**config.mk**
```make
export PLATFORM = ihp-sg13g2
export DESIGN_NAME = arm_run_controller_flat
export DESIGN_NICKNAME = d
export VERILOG_FILES = /design/src/rtl/arm_run_controller_if.sv /design/src/rtl/arm_run_controller.sv /design/src/flat_wrapper.sv
export SDC_FILE = /design/constraint.sdc
export NUM_CORES = 1
export LEC_CHECK = 0
export BUFFER_PORTS_ARGS = -buffer_cell sg13g2_buf_1
export CELL_PAD_IN_SITES_DETAIL_PLACEMENT = 1
export CELL_PAD_IN_SITES_GLOBAL_PLACEMENT = 2
export CORE_ASPECT_RATIO = 0.75
export CORE_MARGIN = 20
export CORE_UTILIZATION = 32
export DETAILED_ROUTE_END_ITERATION = 8
export PLACE_DENSITY = 0.9
export SYNTH_ARGS = -nofsm -noshare
export SYNTH_HDL_FRONTEND = slang
export SYNTH_SLANG_ARGS = --single-unit
```
**constraint.sdc**
```tcl
create_clock -name clk -period 1.65 [get_ports clk]
set_input_delay 0.33 -clock clk [delete_from_list [all_inputs] [get_ports clk]]
set_output_delay 0.33 -clock clk [all_outputs]
set_load 0.01 [all_outputs]
```
**src/rtl/arm_run_controller_if.sv**
```systemverilog
// Board-side bundle for the run/halt sequencer: debounced keys and breakpoint inputs in,
// core control and debug status out.
interface arm_run_controller_if #(
   parameter int unsigned PC_W = 32
);
   logic            key_run;
   logic            key_step;
   logic            break_en;
   logic [PC_W-1:0] break_pc;
   logic [PC_W-1:0] if_pc;
   logic            core_rst;
   logic            core_freeze;
   logic            ila_trig;
   logic [1:0]      state;
   logic [31:0]     cycle_count;

   modport master (
      output key_run, key_step, break_en, break_pc, if_pc,
      input  core_rst, core_freeze, ila_trig, state, cycle_count
   );

   modport slave (
      input  key_run, key_step, break_en, break_pc, if_pc,
      output core_rst, core_freeze, ila_trig, state, cycle_count
   );
endinterface

```
**src/rtl/arm_run_controller.sv**
```systemverilog
// Run/halt/single-step sequencer for the pipeline core: stretched core reset, pipeline
// freeze, PC breakpoint with ILA trigger and an unfrozen-cycle counter.
module arm_run_controller #(
   parameter int unsigned RST_CYCLES = 16,
   parameter int unsigned PC_W       = 32
) (
   input logic                 clk,
   input logic                 rst,
   arm_run_controller_if.slave bus
);

   localparam int unsigned CntW = (RST_CYCLES > 1) ? $clog2(RST_CYCLES) : 1;
   localparam logic [CntW-1:0] RstLoad = CntW'(RST_CYCLES - 1);

   typedef enum logic [1:0] {
      StReset = 2'b00,
      StHalt  = 2'b01,
      StRun   = 2'b10,
      StStep  = 2'b11
   } state_e;

   state_e          state_q;
   logic [CntW-1:0] rst_cnt_q;
   logic            rst_hold_q;
   logic            run_key_q, run_prev_q;
   logic            step_key_q, step_prev_q;
   logic            core_rst_q;
   logic            freeze_q;
   logic            trig_q;
   logic [31:0]     cycle_q;

   logic [PC_W-1:0] fetch_pc;
   logic [PC_W-1:0] brk_pc;
   logic            run_edge;
   logic            step_edge;
   logic            bp_hit;

   assign fetch_pc  = bus.if_pc;
   assign brk_pc    = bus.break_pc;
   assign run_edge  = run_key_q & ~run_prev_q;
   assign step_edge = step_key_q & ~step_prev_q;
   assign bp_hit    = bus.break_en & (fetch_pc == brk_pc);

   always_ff @(posedge clk) begin
      if (rst) begin
         state_q     <= StReset;
         rst_cnt_q   <= RstLoad;
         rst_hold_q  <= 1'b1;
         // Key flops preset high so a key held through reset never looks like a press.
         run_key_q   <= 1'b1;
         run_prev_q  <= 1'b1;
         step_key_q  <= 1'b1;
         step_prev_q <= 1'b1;
         core_rst_q  <= 1'b1;
         freeze_q    <= 1'b1;
         trig_q      <= 1'b0;
         cycle_q     <= 32'd0;
      end else begin
         rst_hold_q  <= 1'b0;
         run_key_q   <= bus.key_run;
         run_prev_q  <= run_key_q;
         step_key_q  <= bus.key_step;
         step_prev_q <= step_key_q;
         trig_q      <= 1'b0;

         if (!freeze_q) begin
            cycle_q <= cycle_q + 32'd1;
         end

         unique case (state_q)
            StReset: begin
               // The first edge after release only drops rst_hold_q, stretching by one cycle.
               if (!rst_hold_q) begin
                  if (rst_cnt_q == '0) begin
                     state_q    <= StHalt;
                     core_rst_q <= 1'b0;
                  end else begin
                     rst_cnt_q <= rst_cnt_q - CntW'(1);
                  end
               end
            end
            StHalt: begin
               if (run_edge) begin
                  state_q  <= StRun;
                  freeze_q <= 1'b0;
               end else if (step_edge) begin
                  state_q  <= StStep;
                  freeze_q <= 1'b0;
               end
            end
            StStep: begin
               state_q  <= StHalt;
               freeze_q <= 1'b1;
            end
            StRun: begin
               if (bp_hit) begin
                  state_q  <= StHalt;
                  freeze_q <= 1'b1;
                  trig_q   <= 1'b1;
               end else if (run_edge) begin
                  state_q  <= StHalt;
                  freeze_q <= 1'b1;
               end
            end
            default: begin
               state_q <= StReset;
            end
         endcase
      end
   end

   assign bus.state       = state_q;
   assign bus.core_rst    = core_rst_q;
   assign bus.core_freeze = freeze_q;
   assign bus.ila_trig    = trig_q;
   assign bus.cycle_count = cycle_q;

endmodule

```
**src/flat_wrapper.sv**
```systemverilog
// flat-port wrapper written by rule: the top's interface ports become plain ports
module arm_run_controller_flat 
#(
   parameter int unsigned RST_CYCLES = 16,
   parameter int unsigned PC_W       = 32
)
  (clk, rst, bus_key_run, bus_key_step, bus_break_en, bus_break_pc, bus_if_pc, bus_core_rst, bus_core_freeze, bus_ila_trig, bus_state, bus_cycle_count);
  arm_run_controller_if #(.PC_W(PC_W)) bus_i ();
  input logic clk;
  input logic rst;
  input wire logic [$bits(bus_i.key_run)-1:0] bus_key_run;
  input wire logic [$bits(bus_i.key_step)-1:0] bus_key_step;
  input wire logic [$bits(bus_i.break_en)-1:0] bus_break_en;
  input wire logic [$bits(bus_i.break_pc)-1:0] bus_break_pc;
  input wire logic [$bits(bus_i.if_pc)-1:0] bus_if_pc;
  output wire logic [$bits(bus_i.core_rst)-1:0] bus_core_rst;
  output wire logic [$bits(bus_i.core_freeze)-1:0] bus_core_freeze;
  output wire logic [$bits(bus_i.ila_trig)-1:0] bus_ila_trig;
  output wire logic [$bits(bus_i.state)-1:0] bus_state;
  output wire logic [$bits(bus_i.cycle_count)-1:0] bus_cycle_count;
  assign bus_i.key_run = bus_key_run;
  assign bus_i.key_step = bus_key_step;
  assign bus_i.break_en = bus_break_en;
  assign bus_i.break_pc = bus_break_pc;
  assign bus_i.if_pc = bus_if_pc;
  assign bus_core_rst = bus_i.core_rst;
  assign bus_core_freeze = bus_i.core_freeze;
  assign bus_ila_trig = bus_i.ila_trig;
  assign bus_state = bus_i.state;
  assign bus_cycle_count = bus_i.cycle_count;
  arm_run_controller #(.RST_CYCLES(RST_CYCLES), .PC_W(PC_W)) u_core (.clk(clk), .rst(rst), .bus(bus_i));
endmodule
```
# After elaboration in Yosys (flattened, before gate mapping)
# Cells that the tools add are included.
[word_totals] regBits=46 latch_bits=0 mem_bits_rw=0 romBits=0 input_bits=69 output_inout_bits=37 memories=0
[classes] add_sub_neg=2 multipliers=0 n_div=0 n_lt_le_gt_ge=0 eq_ne=8 shifts=0 n_mux=14 bitwise_logic=8 n_reduce_logical=8
[ops] op="32-bit by 1-bit adder with 32-bit output, second input constant" n=1
[ops] op="32-bit == test" n=1
[ops] op="2-bit two-way mux" n=6
[ops] op="3-bit AND reduction" n=3
[ops] op="2-bit case mux with 4 select lines" n=1
[ops] op="1-bit two-way mux" n=6
[ops] op="3-bit by 1-bit != test with 1-bit output, second input constant" n=2
[ops] op="1-bit NOT" n=5
[ops] op="2-bit == test, second input constant" n=2
[ops] op="4-bit logical NOT" n=1
[ops] op="4-bit AND reduction" n=1
[ops] op="4-bit by 1-bit subtractor with 4-bit output, second input constant" n=1
[ops] op="1-bit bitwise AND" n=3
[ops] op="1-bit case mux with 3 select lines" n=1
[ops] op="3-bit nonzero test" n=1
[ops] op="2-bit by 1-bit == test with 1-bit output, second input constant" n=1
[ops] op="2-bit logical NOT" n=1
[ops] op="2-bit by 1-bit != test with 1-bit output, second input constant" n=1
[ops] op="2-bit != test, second input constant" n=1
[ops] op="2-bit OR reduction" n=1

# Longest topological paths before layout
# Gate-level depths: netlist of the first run.
[depth] depth_word=5 mapped_depth=9

# Least setup slack after synthesis of the first run
# No wires, ideal clock.
[synth_path] path_type="register to register" from="register u_core.cycle_q[0] (netlist: u_core.bus.cycle_count[0])" to="register u_core.cycle_q[29] (netlist: u_core.bus.cycle_count[29])" arrival_time_ns=1.307 required_time_ns=1.524 setup_slack_ns=0.217 path_stages_with_launch=10 path_buffers=3 period_less_slack_ns=1.433 path_cell_list="dfrbpq_1 nor2b_2 and4_1 buf_4 and4_1 buf_8 nand4_1 buf_4 or3_1 a21oi_1"
[synth_between] elab_chain_len=1
[synth_rtl] item="from (decl)" line_no="arm_run_controller.sv:30" source="logic [31:0] cycle_q;"
[synth_rtl] item="from (signal assigned)" line_no="arm_run_controller.sv:67" source="cycle_q <= cycle_q + 32'd1;"
[synth_rtl] item="32-bit by 1-bit adder with 32-bit output" line_no="arm_run_controller.sv:67"
# No other way between the ends.
# A chain may end at the register's enable or synchronous reset.

# Worst setup path in the final report of the first run
[layout_path] from="register u_core.cycle_q[1] (netlist: u_core.bus.cycle_count[1])" to="register u_core.cycle_q[30] (netlist: u_core.bus.cycle_count[30])"
# Same word-level chain as after synthesis.

==> results of run 1 <==
[per-layer routing]
| metal | GRT usage, % | part of all wire, % |
|---|---|---|
| Metal4 | 0 | 0.32 |
| Metal3 | 8.19 | 37 |
| Metal5 | 0 | 0 |
| Metal2 | 16.9 | 63 |
[cells in the mapped netlist, types with 6 or more instances]
master | instances | area [µm²]
nand2b_1 | 10 | 90.7
inv_1 | 7 | 38.1
dfrbpq_1 | 46 | 2250
or2_1 | 6 | 54.4
nand4_1 | 16 | 174
and2_1 | 6 | 54.4
and3_1 | 6 | 76.2
xnor2_1 | 25 | 363
nand2_1 | 15 | 109
nor2_1 | 33 | 240
nand3_1 | 17 | 154
buf_1 | 6 | 43.5
a21oi_1 | 8 | 72.6
o21ai_1 | 8 | 72.6
xor2_1 | 31 | 450
and4_1 | 7 | 102
nor4_1 | 8 | 87.1
[worst reg2reg max path, stage delays in order (launching register included)]
cell      delay, ns
dfrbpq_1       0.21
and2_1         0.12
and4_1         0.18
and4_1         0.25
buf_1          0.20
buf_1          0.12
nand3_1        0.09
xnor2_1        0.10
nor2b_1        0.11
[cell type report]
class | count | area [µm²]
clock buffers | 9 | 212
clock inverters | 2 | 10.9
fillers | 1042 | 8240
repair buffers | 120 | 871
multi-input cells | 214 | 2300
flip-flops and latches | 46 | 2250
inverters | 7 | 38.1
tie cells | 46 | 334
[cells by family after synthesis]
family,share of synthesized area (%)
AOI/OAI and AO/OA,4.17
xor gates and xnor gates,17.3
buffers and inverters,3.05
DFF,48.0
other,0.154
and+or+nand+nor,27.4
[flip-flops by register name, summed over array words and instances (netlist names)]
register	cells
u_core.bus.cycle_count	32
u_core.run_key_q	1
u_core.bus.core_rst	1
u_core.step_prev_q	1
u_core.bus.state	2
u_core.bus.ila_trig	1
u_core.bus.core_freeze	1
u_core.run_prev_q	1
u_core.rst_cnt_q	4
u_core.rst_hold_q	1
u_core.step_key_q	1
[how the worst max path moves through the flow]
| stage | startpoint | endpoint | slack (ns) | cells past startpoint |
|---|---|---|---|---|
| 6_report | u_core.bus.cycle_count[1] | u_core.bus.cycle_count[30] | 0.15 | 8 |
| 3_3_place_gp | u_core.bus.cycle_count[1] | u_core.bus.cycle_count[30] | 0.24 | 8 |
| 2_1_floorplan | u_core.bus.cycle_count[0] | u_core.bus.cycle_count[29] | 0.22 | 9 |
| 4_1_cts | u_core.bus.cycle_count[2] | u_core.bus.cycle_count[30] | 0.16 | 8 |
| 3_5_place_dp | u_core.bus.cycle_count[11] | u_core.bus.cycle_count[24] | 0.17 | 7 |
| 5_1_grt | u_core.bus.cycle_count[11] | u_core.bus.cycle_count[24] | 0.04 | 7 |
[where the power goes]
group | internal, mW | switching [mW] | total, mW
combinational | 0.0697 | 0.0803 | 0.150
sequential | 1.50 | 0.00480 | 1.50
clock | 0.404 | 0.278 | 0.683
[cells in the final DEF (no fill, tap or decap)]
cell      instances
buf_8             9
dfrbpq_1         46
xor2_1           31
inv_1             9
nand2b_1         10
and4_1            7
a21o_1            2
nor3_1            4
a221oi_1          1
nand4_1          16
a21oi_1           8
tiehi            46
buf_1           120
xnor2_1          25
o21ai_1           8
nor4_1            8
and3_1            6
nor2b_2           1
or2_1             6
and2_1            6
nor2b_1           5
or3_1             4
a22oi_1           1
nand2_1          15
nand3_1          17
nor2_1           33
[metrics by stage]
stage          cell area, µm²  hold WS (ns)  total power [mW]  setup WS [ns]
4_1_cts                  6010         0.311              2.36          0.158
3_5_place_dp             5790         0.300              1.66          0.165
5_1_grt                  6010         0.326              2.42         0.0404
6_report                 6010         0.308              2.33          0.150
2_1_floorplan            5030         0.285              1.60          0.217
3_3_place_gp             5790         0.293              1.66          0.240
==> key figures, run 1 <==
Place
  – RD Place Congestion: 0.506
  – DP HPWL: 9740 µm
  – Dpl cells: 433
  – Port-buffer cells: 105

Floorplanning
  – Core area: 0.0143 mm²
  – Die width: 180 µm
  – DIE HEIGHT: 145 µm
  – DIE AREA: 0.0261 mm²
  – # IOs: 106
  – Num rows: 27
  – Tap Count: 0
  – Starting Density: 33.0%

Synthesis
  – Synth warnings: 1
  – Register area share after synthesis: 48.0%
  – Post-Syn Instances: 278
  – Post-synthesis cell area: 0.00470 mm²
  – Yosys reg bits: 46
  – Top FF cell, synth: dfrbpq_1
  – Post-Syn Area per Cell: 16.9 µm²
  – Synth unique cells: 28

CTS
  – Worst-path clk slew: 0.03 ns
  – H-tree Lvls: 3
  – Max clock buf depth: 2
  – Inserted Clock Buffers: 9
  – CTS sink cnt: 46
  – Latest clock arrival within the worst-skew pair: 0.17 ns
  – Post_cts resized: 0
  – Post-CTS setup buffers: 0
  – CTS tree: done
  – Hold Buf Count CTS: 0
  – Root buf cell: buf_8

Worst setup path
  – CP max FO: 8
  – Crit path launch type: register
  – Critical Path RT: 1.70 ns
  – Crit end category: register
  – Critical-path top delay cell: and4_1
  – Worst r2r src: u_core.bus.cycle_count[1]
  – Crit path cell chain: and2_1 -> and4_1 -> and4_1 -> buf_1 -> buf_1 -> nand3_1 -> xnor2_1 -> nor2b_1
  – R2R setup slack: 0.15 ns
  – WP buf/inv: 2
  – Critical path class: register to register
  – R2r worst-path depth: 8
  – Worst EP arrival: 1.55 ns
  – Critical R2R Capture: u_core.bus.cycle_count[30]
  – CP peak stage delay: 0.25 ns
  – CP top delay family: simple AND/OR/NAND/NOR gates

Pwr
  – VDD IR max: 4.88 mV
  – Power Dens Cells: 388 mW/mm²
  – Leakage power: 494 nW

Global route
  – Largest net degree at the start of global routing: 9
  – Grt ovf: 0
  – GRT Total Usage: 6.06%
  – First-pass GRT wire length: 17600 µm
  – Vias in the first global route: 2541
  – Initial antenna violation count: 0

Drt
  – Drt wl/cell: 25.7 µm
  – Metal4 wire len: 36 µm
  – ANT nets after route: 0
  – Metal2 wire length: 7210 µm
  – Metal3 Wirelength: 4180 µm
  – DR vias/cell: 5.20
  – Via Count: 2307
  – Pre-antenna DRT Iters: 4
  – Initial drt markers: 77
  – Total routed wirelength: 11400 µm
  – DRC viols: 0

Timing
  – Setup TNS: 0 ns
  – Unrepaired setup endpoints after global routing: false
  – Slew Viols, Final: 0
  – Max-fanout violation count: 0
  – Slew margin rel.: 91.1%
  – Setup violators final: 0
  – Worst clock skew: 0.00318 ns
  – Maximum clock rate: 0.667 GHz
  – Minimum clock period after layout: 1.50 ns
  – Worst-margin pin slew: 0.223 ns
  – Hold Vio Cnt, Final: 0
  – Period utilization: 90.9%

Hold path
  – Worst hold path class: register to register
  – Hold Path End: u_core.run_prev_q
  – Hold path start: u_core.run_key_q
  – Min-Delay Path Depth: 1

Outcome
  – Status: completed

Run
  – Max Cap Viol: 0

Cells and area
  – Share of cells above drive strength 1: 2.25%
  – Area growth syn-to-layout: 28.0%
  – Final Non-Filler Cells: 444
  – Final cell utilization of the core: 42.2%
  – N_diodes: 0
  – Net count, final: 513
(Power assumes the default switching activity.)
==> inputs of run 2 (changes only) <==
BUFFER_PORTS_ARGS = default   (was -buffer_cell sg13g2_buf_1)
CORE_UTILIZATION = 39   (was 32)
DONT_BUFFER_PORTS = 1   (was default)
PLACE_DENSITY = 0.89   (was 0.9)
clock period = 1.69 ns   (was 1.65 ns; I/O delays follow)
==> run 2 against run 1 <==
Clock power fell by 36%. Fmax barely moved. Sequential share of layout area up 6.7 points. Sequential power down 3%. Non-clock buffer count down 114. Die area is 14% lower. Count of clock-buffer cells in the layout unchanged. Worst hold slack got worse by 0.17 ns. Routed wire length shrank 17%. Combinational power fell by 42%. Critical endpoint is now u_core.bus.cycle_count[22]. Largest cell class unchanged. Highest routed layer unchanged.
==> key figures, run 2 (same netlist as run 1, synthesis figures left out) <==
Floorplanning
  – Die width: 167 µm (-7.3%)
  – DIE AREA: 0.0225 mm² (-14%)
  – Num rows: 24 (-11%)
  – Starting Density: 41.0% (+8.1 points)
  – DIE HEIGHT: 135 µm (-6.8%)
  – Core area: 0.0115 mm² (-20%)
  – # IOs: 106 (unchanged)
  – Tap Count: 0 (unchanged)

Place
  – Port-buffer cells: 0 (-100%)
  – RD Place Congestion: 0.525 (+3.8%)
  – Dpl ws: 0.188 ns (+0.0226 ns)
  – Placed Area: 0.00497 mm² (-14%)
  – DP HPWL: 7850 µm (-19%)
  – Dpl cells: 319 (-26%)

Worst setup path
  – Critical R2R Capture: u_core.bus.cycle_count[22]
  – R2r worst-path depth: 7 (-1)
  – Critical path class: register to register
  – R2R setup slack: 0.19 ns (+0.04 ns)
  – Crit end category: register
  – Worst r2r src: u_core.bus.cycle_count[1]
  – Worst EP arrival: 1.60 ns (+0.05 ns)
  – CP max FO: 8 (unchanged)
  – Crit path launch type: register
  – Critical Path RT: 1.79 ns (+0.09 ns)

Drt
  – Initial drt markers: 112 (+45%)
  – DRC viols: 0 (unchanged)
  – Metal3 Wirelength: 3710 µm (-11%)
  – Metal2 wire length: 5590 µm (-23%)
  – Pre-antenna DRT Iters: 4 (unchanged)
  – Metal4 wire len: 185 µm (+410%)
  – Total routed wirelength: 9480 µm (-17%)
  – Max Used Layer: Metal4
  – DR vias/cell: 5.75 (+11%)
  – ANT nets after route: 0 (unchanged)
  – Drt wl/cell: 28.7 µm (+12%)
  – Via Count: 1897 (-18%)

Global route
  – Grt ovf: 0 (unchanged)
  – GRT Total Usage: 5.82% (-0.24 points)
  – First-pass GRT wire length: 14300 µm (-19%)
  – Largest net degree at the start of global routing: 47 (+38)
  – Initial antenna violation count: 0 (unchanged)
  – Vias in the first global route: 2072 (-18%)

Hold path
  – Hold Path End: u_core.rst_hold_q
  – Hold path start: rst
  – Worst hold path class: input pin to register
  – Min-Delay Path Depth: 0 (-1)

Pwr
  – Total Power: 1.98 mW (-15%)
  – Power Dens Cells: 388 mW/mm² (about the same)
  – VDD IR max: 6.27 mV (+29%)
  – Leakage power: 382 nW (-23%)

Cells and area
  – Final Non-Filler Cells: 330 (-26%)
  – N_diodes: 0 (unchanged)
  – Fin area: 0.00511 mm² (-15%)
  – Area growth syn-to-layout: 8.69%
  – Net count, final: 399 (-22%)
  – Final cell utilization of the core: 44.6% (+2.4 points)
  – Commonest cells after routing, fill and taps aside: dfrbpq_1 (46), tiehi (46), nor2_1 (33)
  – Share of cells above drive strength 1: 3.33% (+1.1 points)
  – FILL cells: 803 (-23%)
  – Max reg flops: 32 (unchanged)

CTS
  – H-tree Lvls: 3 (unchanged)
  – Hold Buf Count CTS: 0 (unchanged)
  – Inserted Clock Buffers: 9 (unchanged)
  – Worst-path clk slew: 0.05 ns (+0.02 ns)
  – Post_cts resized: 0 (unchanged)
  – CTS tree: done
  – Post-CTS setup buffers: 0 (unchanged)
  – CTS sink cnt: 46 (unchanged)
  – Max clock buf depth: 2 (unchanged)
  – Root buf cell: buf_4
  – Latest clock arrival within the worst-skew pair: 0.22 ns (+0.05 ns)

Timing
  – Final hold slack: 0.141 ns (-0.166 ns)
  – Slew margin rel.: 91.1% (about the same)
  – Max-fanout violation count: 0 (unchanged)
  – Setup violators final: 0 (unchanged)
  – Worst-margin pin slew: 0.223 ns (-0.000157 ns)
  – Minimum clock period after layout: 1.50 ns (-0.000778 ns)
  – Unrepaired setup endpoints after global routing: false
  – Period utilization: 88.7% (-2.2 points)
  – Setup slack after layout: 0.191 ns (+0.0408 ns)
  – Hold Vio Cnt, Final: 0 (unchanged)
  – Slew Viols, Final: 0 (unchanged)
  – Maximum clock rate: 0.667 GHz (about the same)
  – Setup TNS: 0 ns (unchanged)
  – Worst clock skew: 0.00428 ns (+0.00110 ns)

Run
  – Max Cap Viol: 0 (unchanged)

Outcome
  – Status: completed
-- run 2: changes by cell type in the layout (fill, tap and decap cells not counted) --
cell	delta
buf_4	+9
buf_8	-9
buf_1	-115
buf_2	+1
-- run 2: where the power goes --
part	internal [mW]	total, mW	switching (mW)
Combinational	0.0415	0.0873	0.0458
Clock	0.199	0.435	0.235
Sequential	1.45	1.46	0.00627
Total	1.70	1.98	0.287
-- run 2: worst max path at each step --
stage	depth (start not counted)	slack, ns	end	startpoint
after global placement	7	0.23	u_core.bus.cycle_count[24]	u_core.bus.cycle_count[0]
after detailed placement	7	0.19	u_core.bus.cycle_count[22]	u_core.bus.cycle_count[0]
final	7	0.19	u_core.bus.cycle_count[22]	u_core.bus.cycle_count[1]
after global routing	7	0.08	u_core.bus.cycle_count[22]	u_core.bus.cycle_count[1]
after CTS	7	0.17	u_core.bus.cycle_count[22]	u_core.bus.cycle_count[1]
after floorplan	9	0.26	u_core.bus.cycle_count[29]	u_core.bus.cycle_count[0]
-- run 2: worst max-delay path, stage by stage (launching register included) --
cell      delay, ns
dfrbpq_1       0.25
and2_1         0.14
and4_1         0.18
and4_1         0.26
buf_1          0.20
nand4_1        0.17
xor2_1         0.13
nor2_1         0.05
-- run 2: layer usage --
layer,vias up,track usage (%)
Metal4,0,0
Metal1,1038,-
Metal5,-,0
Metal3,21,8.33
Metal2,838,16.0
-- run 2: area by class of cell --
cell class	count	area, µm²	share of cell area, %
clock buffers	9	131	2.56
inverters	7	38.1	0.746
flip-flops and latches	46	2250	44.1
repair buffers	6	45.4	0.888
multi-input cells	214	2300	44.9
clock inverters	2	10.9	0.213
tie cells	46	334	6.54
==> inputs of run 3 (changes only) <==
CELL_PAD_IN_SITES_GLOBAL_PLACEMENT = 1   (was 2)
CORE_UTILIZATION = 45   (was 39)
PLACE_DENSITY = 0.85   (was 0.89)
==> run 3 against run 2 <==
Sequential share of layout area is essentially flat. Routed wire length grew 1.7%. Largest cell class unchanged. Final area grew 0.11%. Critical path type unchanged.
==> key figures, run 3 (same netlist as run 1, synthesis figures left out) <==
CTS
  – Hold Buf Count CTS: 0 (unchanged)
  – CTS tree: done
  – Latest clock arrival within the worst-skew pair: 0.23 ns (about the same)
  – Inserted Clock Buffers: 9 (unchanged)
  – Post_cts resized: 0 (unchanged)
  – Root buf cell: buf_4
  – Max clock buf depth: 2 (unchanged)
  – Worst-path clk slew: 0.04 ns (about the same)
  – H-tree Lvls: 3 (unchanged)
  – Post-CTS setup buffers: 0 (unchanged)
  – CTS sink cnt: 46 (unchanged)

Drt
  – Total routed wirelength: 9640 µm (+1.7%)
  – Pre-antenna DRT Iters: 4 (unchanged)
  – DR vias/cell: 5.83 (+1.4%)
  – Drt wl/cell: 29.1 µm (+1.4%)
  – DRC viols: 0 (unchanged)
  – Initial drt markers: 74 (-34%)
  – Metal2 wire length: 5760 µm (+3.2%)
  – Via Count: 1930 (+1.7%)
  – Max Used Layer: Metal4
  – ANT nets after route: 0 (unchanged)
  – Metal4 wire len: 109 µm (-41%)
  – Metal3 Wirelength: 3770 µm (+1.6%)

Place
  – Port-buffer cells: 0 (unchanged)
  – DP HPWL: 8050 µm (+2.6%)
  – Dpl cells: 320 (+0.31%)
  – RD Place Congestion: 0.504 (-3.9%)

Worst setup path
  – Cell mode on critical path: and4_1
  – Worst EP arrival: 1.66 ns (+0.06 ns)
  – CP peak stage delay: 0.25 ns (about the same)
  – Crit end category: register
  – Crit path cell chain: nor2b_2 -> and4_1 -> and4_1 -> buf_1 -> nand4_1 -> xor2_1 -> nor2_1
  – WP buf/inv: 1 (unchanged)
  – Critical Path RT: 1.80 ns (about the same)
  – Critical-path top delay cell: dfrbpq_1
  – CP max FO: 8 (unchanged)
  – CP Launch Point: u_core.bus.cycle_count[0]
  – CP top delay family: simple AND/OR/NAND/NOR gates
  – Critical path class: register to register
  – Crit path launch type: register
  – R2R setup slack: 0.14 ns (-0.05 ns)
  – Worst r2r src: u_core.bus.cycle_count[0]

Timing
  – Max-fanout violation count: 0 (unchanged)
  – Setup TNS: 0 ns (unchanged)
  – Period utilization: 91.8% (+3.1 points)
  – Worst clock skew: 0.00310 ns (-0.00118 ns)
  – Slew Viols, Final: 0 (unchanged)
  – Setup violators final: 0 (unchanged)
  – Minimum clock period after layout: 1.55 ns (+0.0530 ns)
  – Worst-margin pin slew: 0.256 ns (+0.0328 ns)
  – Unrepaired setup endpoints after global routing: false
  – Hold Vio Cnt, Final: 0 (unchanged)
  – Slew margin rel.: 89.8% (-1.3 points)
  – Maximum clock rate: 0.644 GHz (-3.4%)

Global route
  – First-pass GRT wire length: 14500 µm (+1.3%)
  – Largest net degree at the start of global routing: 47 (unchanged)
  – Grt ovf: 0 (unchanged)
  – GRT Total Usage: 6.59% (+0.77 points)
  – Initial antenna violation count: 0 (unchanged)
  – Vias in the first global route: 2077 (+0.24%)

Cells and area
  – Commonest cells after routing, fill and taps aside: dfrbpq_1 (46), tiehi (46), nor2_1 (33)
  – Share of cells above drive strength 1: 3.02% (-0.31 points)
  – Area growth syn-to-layout: 8.80%
  – N_diodes: 0 (unchanged)
  – FILL cells: 662 (-18%)
  – Final Non-Filler Cells: 331 (+0.30%)
  – Max reg flops: 32 (unchanged)
  – Net count, final: 400 (+0.25%)

Pwr
  – Leakage power: 278 nW (-27%)
  – VDD IR max: 7.21 mV (+15%)
  – Total Power: 1.97 mW (-0.59%)
  – Power Dens Cells: 386 mW/mm² (-0.70%)

Outcome
  – Status: completed

Floorplanning
  – Core area: 0.00978 mm² (-15%)
  – DIE AREA: 0.0203 mm² (-9.9%)
  – # IOs: 106 (unchanged)
  – Starting Density: 48.1% (+7.0 points)
  – Num rows: 22 (-8.3%)
  – DIE HEIGHT: 129 µm (-4.9%)
  – Die width: 158 µm (-5.2%)
  – Tap Count: 0 (unchanged)

Hold path
  – Worst hold path class: input pin to register
  – Hold path start: rst

Run
  – Max Cap Viol: 0 (unchanged)
-- run 3: cell count changes in the layout (fill, tap and decap cells not counted) --
| cell | before | now |
|---|---|---|
| buf_1 | 5 | 7 |
| buf_2 | 1 | 0 |
-- run 3: final timing paths --
check	to	cells past startpoint
setup / recovery	u_core.bus.cycle_count[22]	7
hold / removal	u_core.rst_hold_q	0
setup reg to reg	u_core.bus.cycle_count[22]	7
hold reg to reg	u_core.step_prev_q	1
-- run 3: layer usage --
metal / up-vias / track usage [%]
Metal3: 18 / 9.44
Metal5: - / 0
Metal1: 1050 / -
Metal2: 862 / 18.0
Metal4: 0 / 0
-- run 3: through the flow --
step           setup slack [ns]  hold WS (ns)  area [µm²]  utilization (%)
2_1_floorplan             0.257         0.285        5030                -
3_3_place_gp              0.242         0.291        4970             50.8
3_5_place_dp              0.150         0.297        4970             50.8
4_1_cts                   0.124         0.145        5110             52.3
5_1_grt                  0.0241         0.139        5110             52.3
6_report                  0.138         0.141        5110             52.3
-- run 3: layout make-up --
type	count	area [µm²]	share of cell area, %
Clock buffer	9	131	2.56
Clock inverter	2	10.9	0.213
Inverter	7	38.1	0.745
Multi-Input combinational cell	214	2300	44.9
Sequential cell	46	2250	44.1
Tie cell	46	334	6.53
Timing Repair Buffer	7	50.8	0.994
-- run 3: power breakdown --
group | switching, mW | internal, mW | total, mW
Clock | 0.224 | 0.199 | 0.423
Combinational | 0.0452 | 0.0415 | 0.0867
Sequential | 0.00640 | 1.46 | 1.46
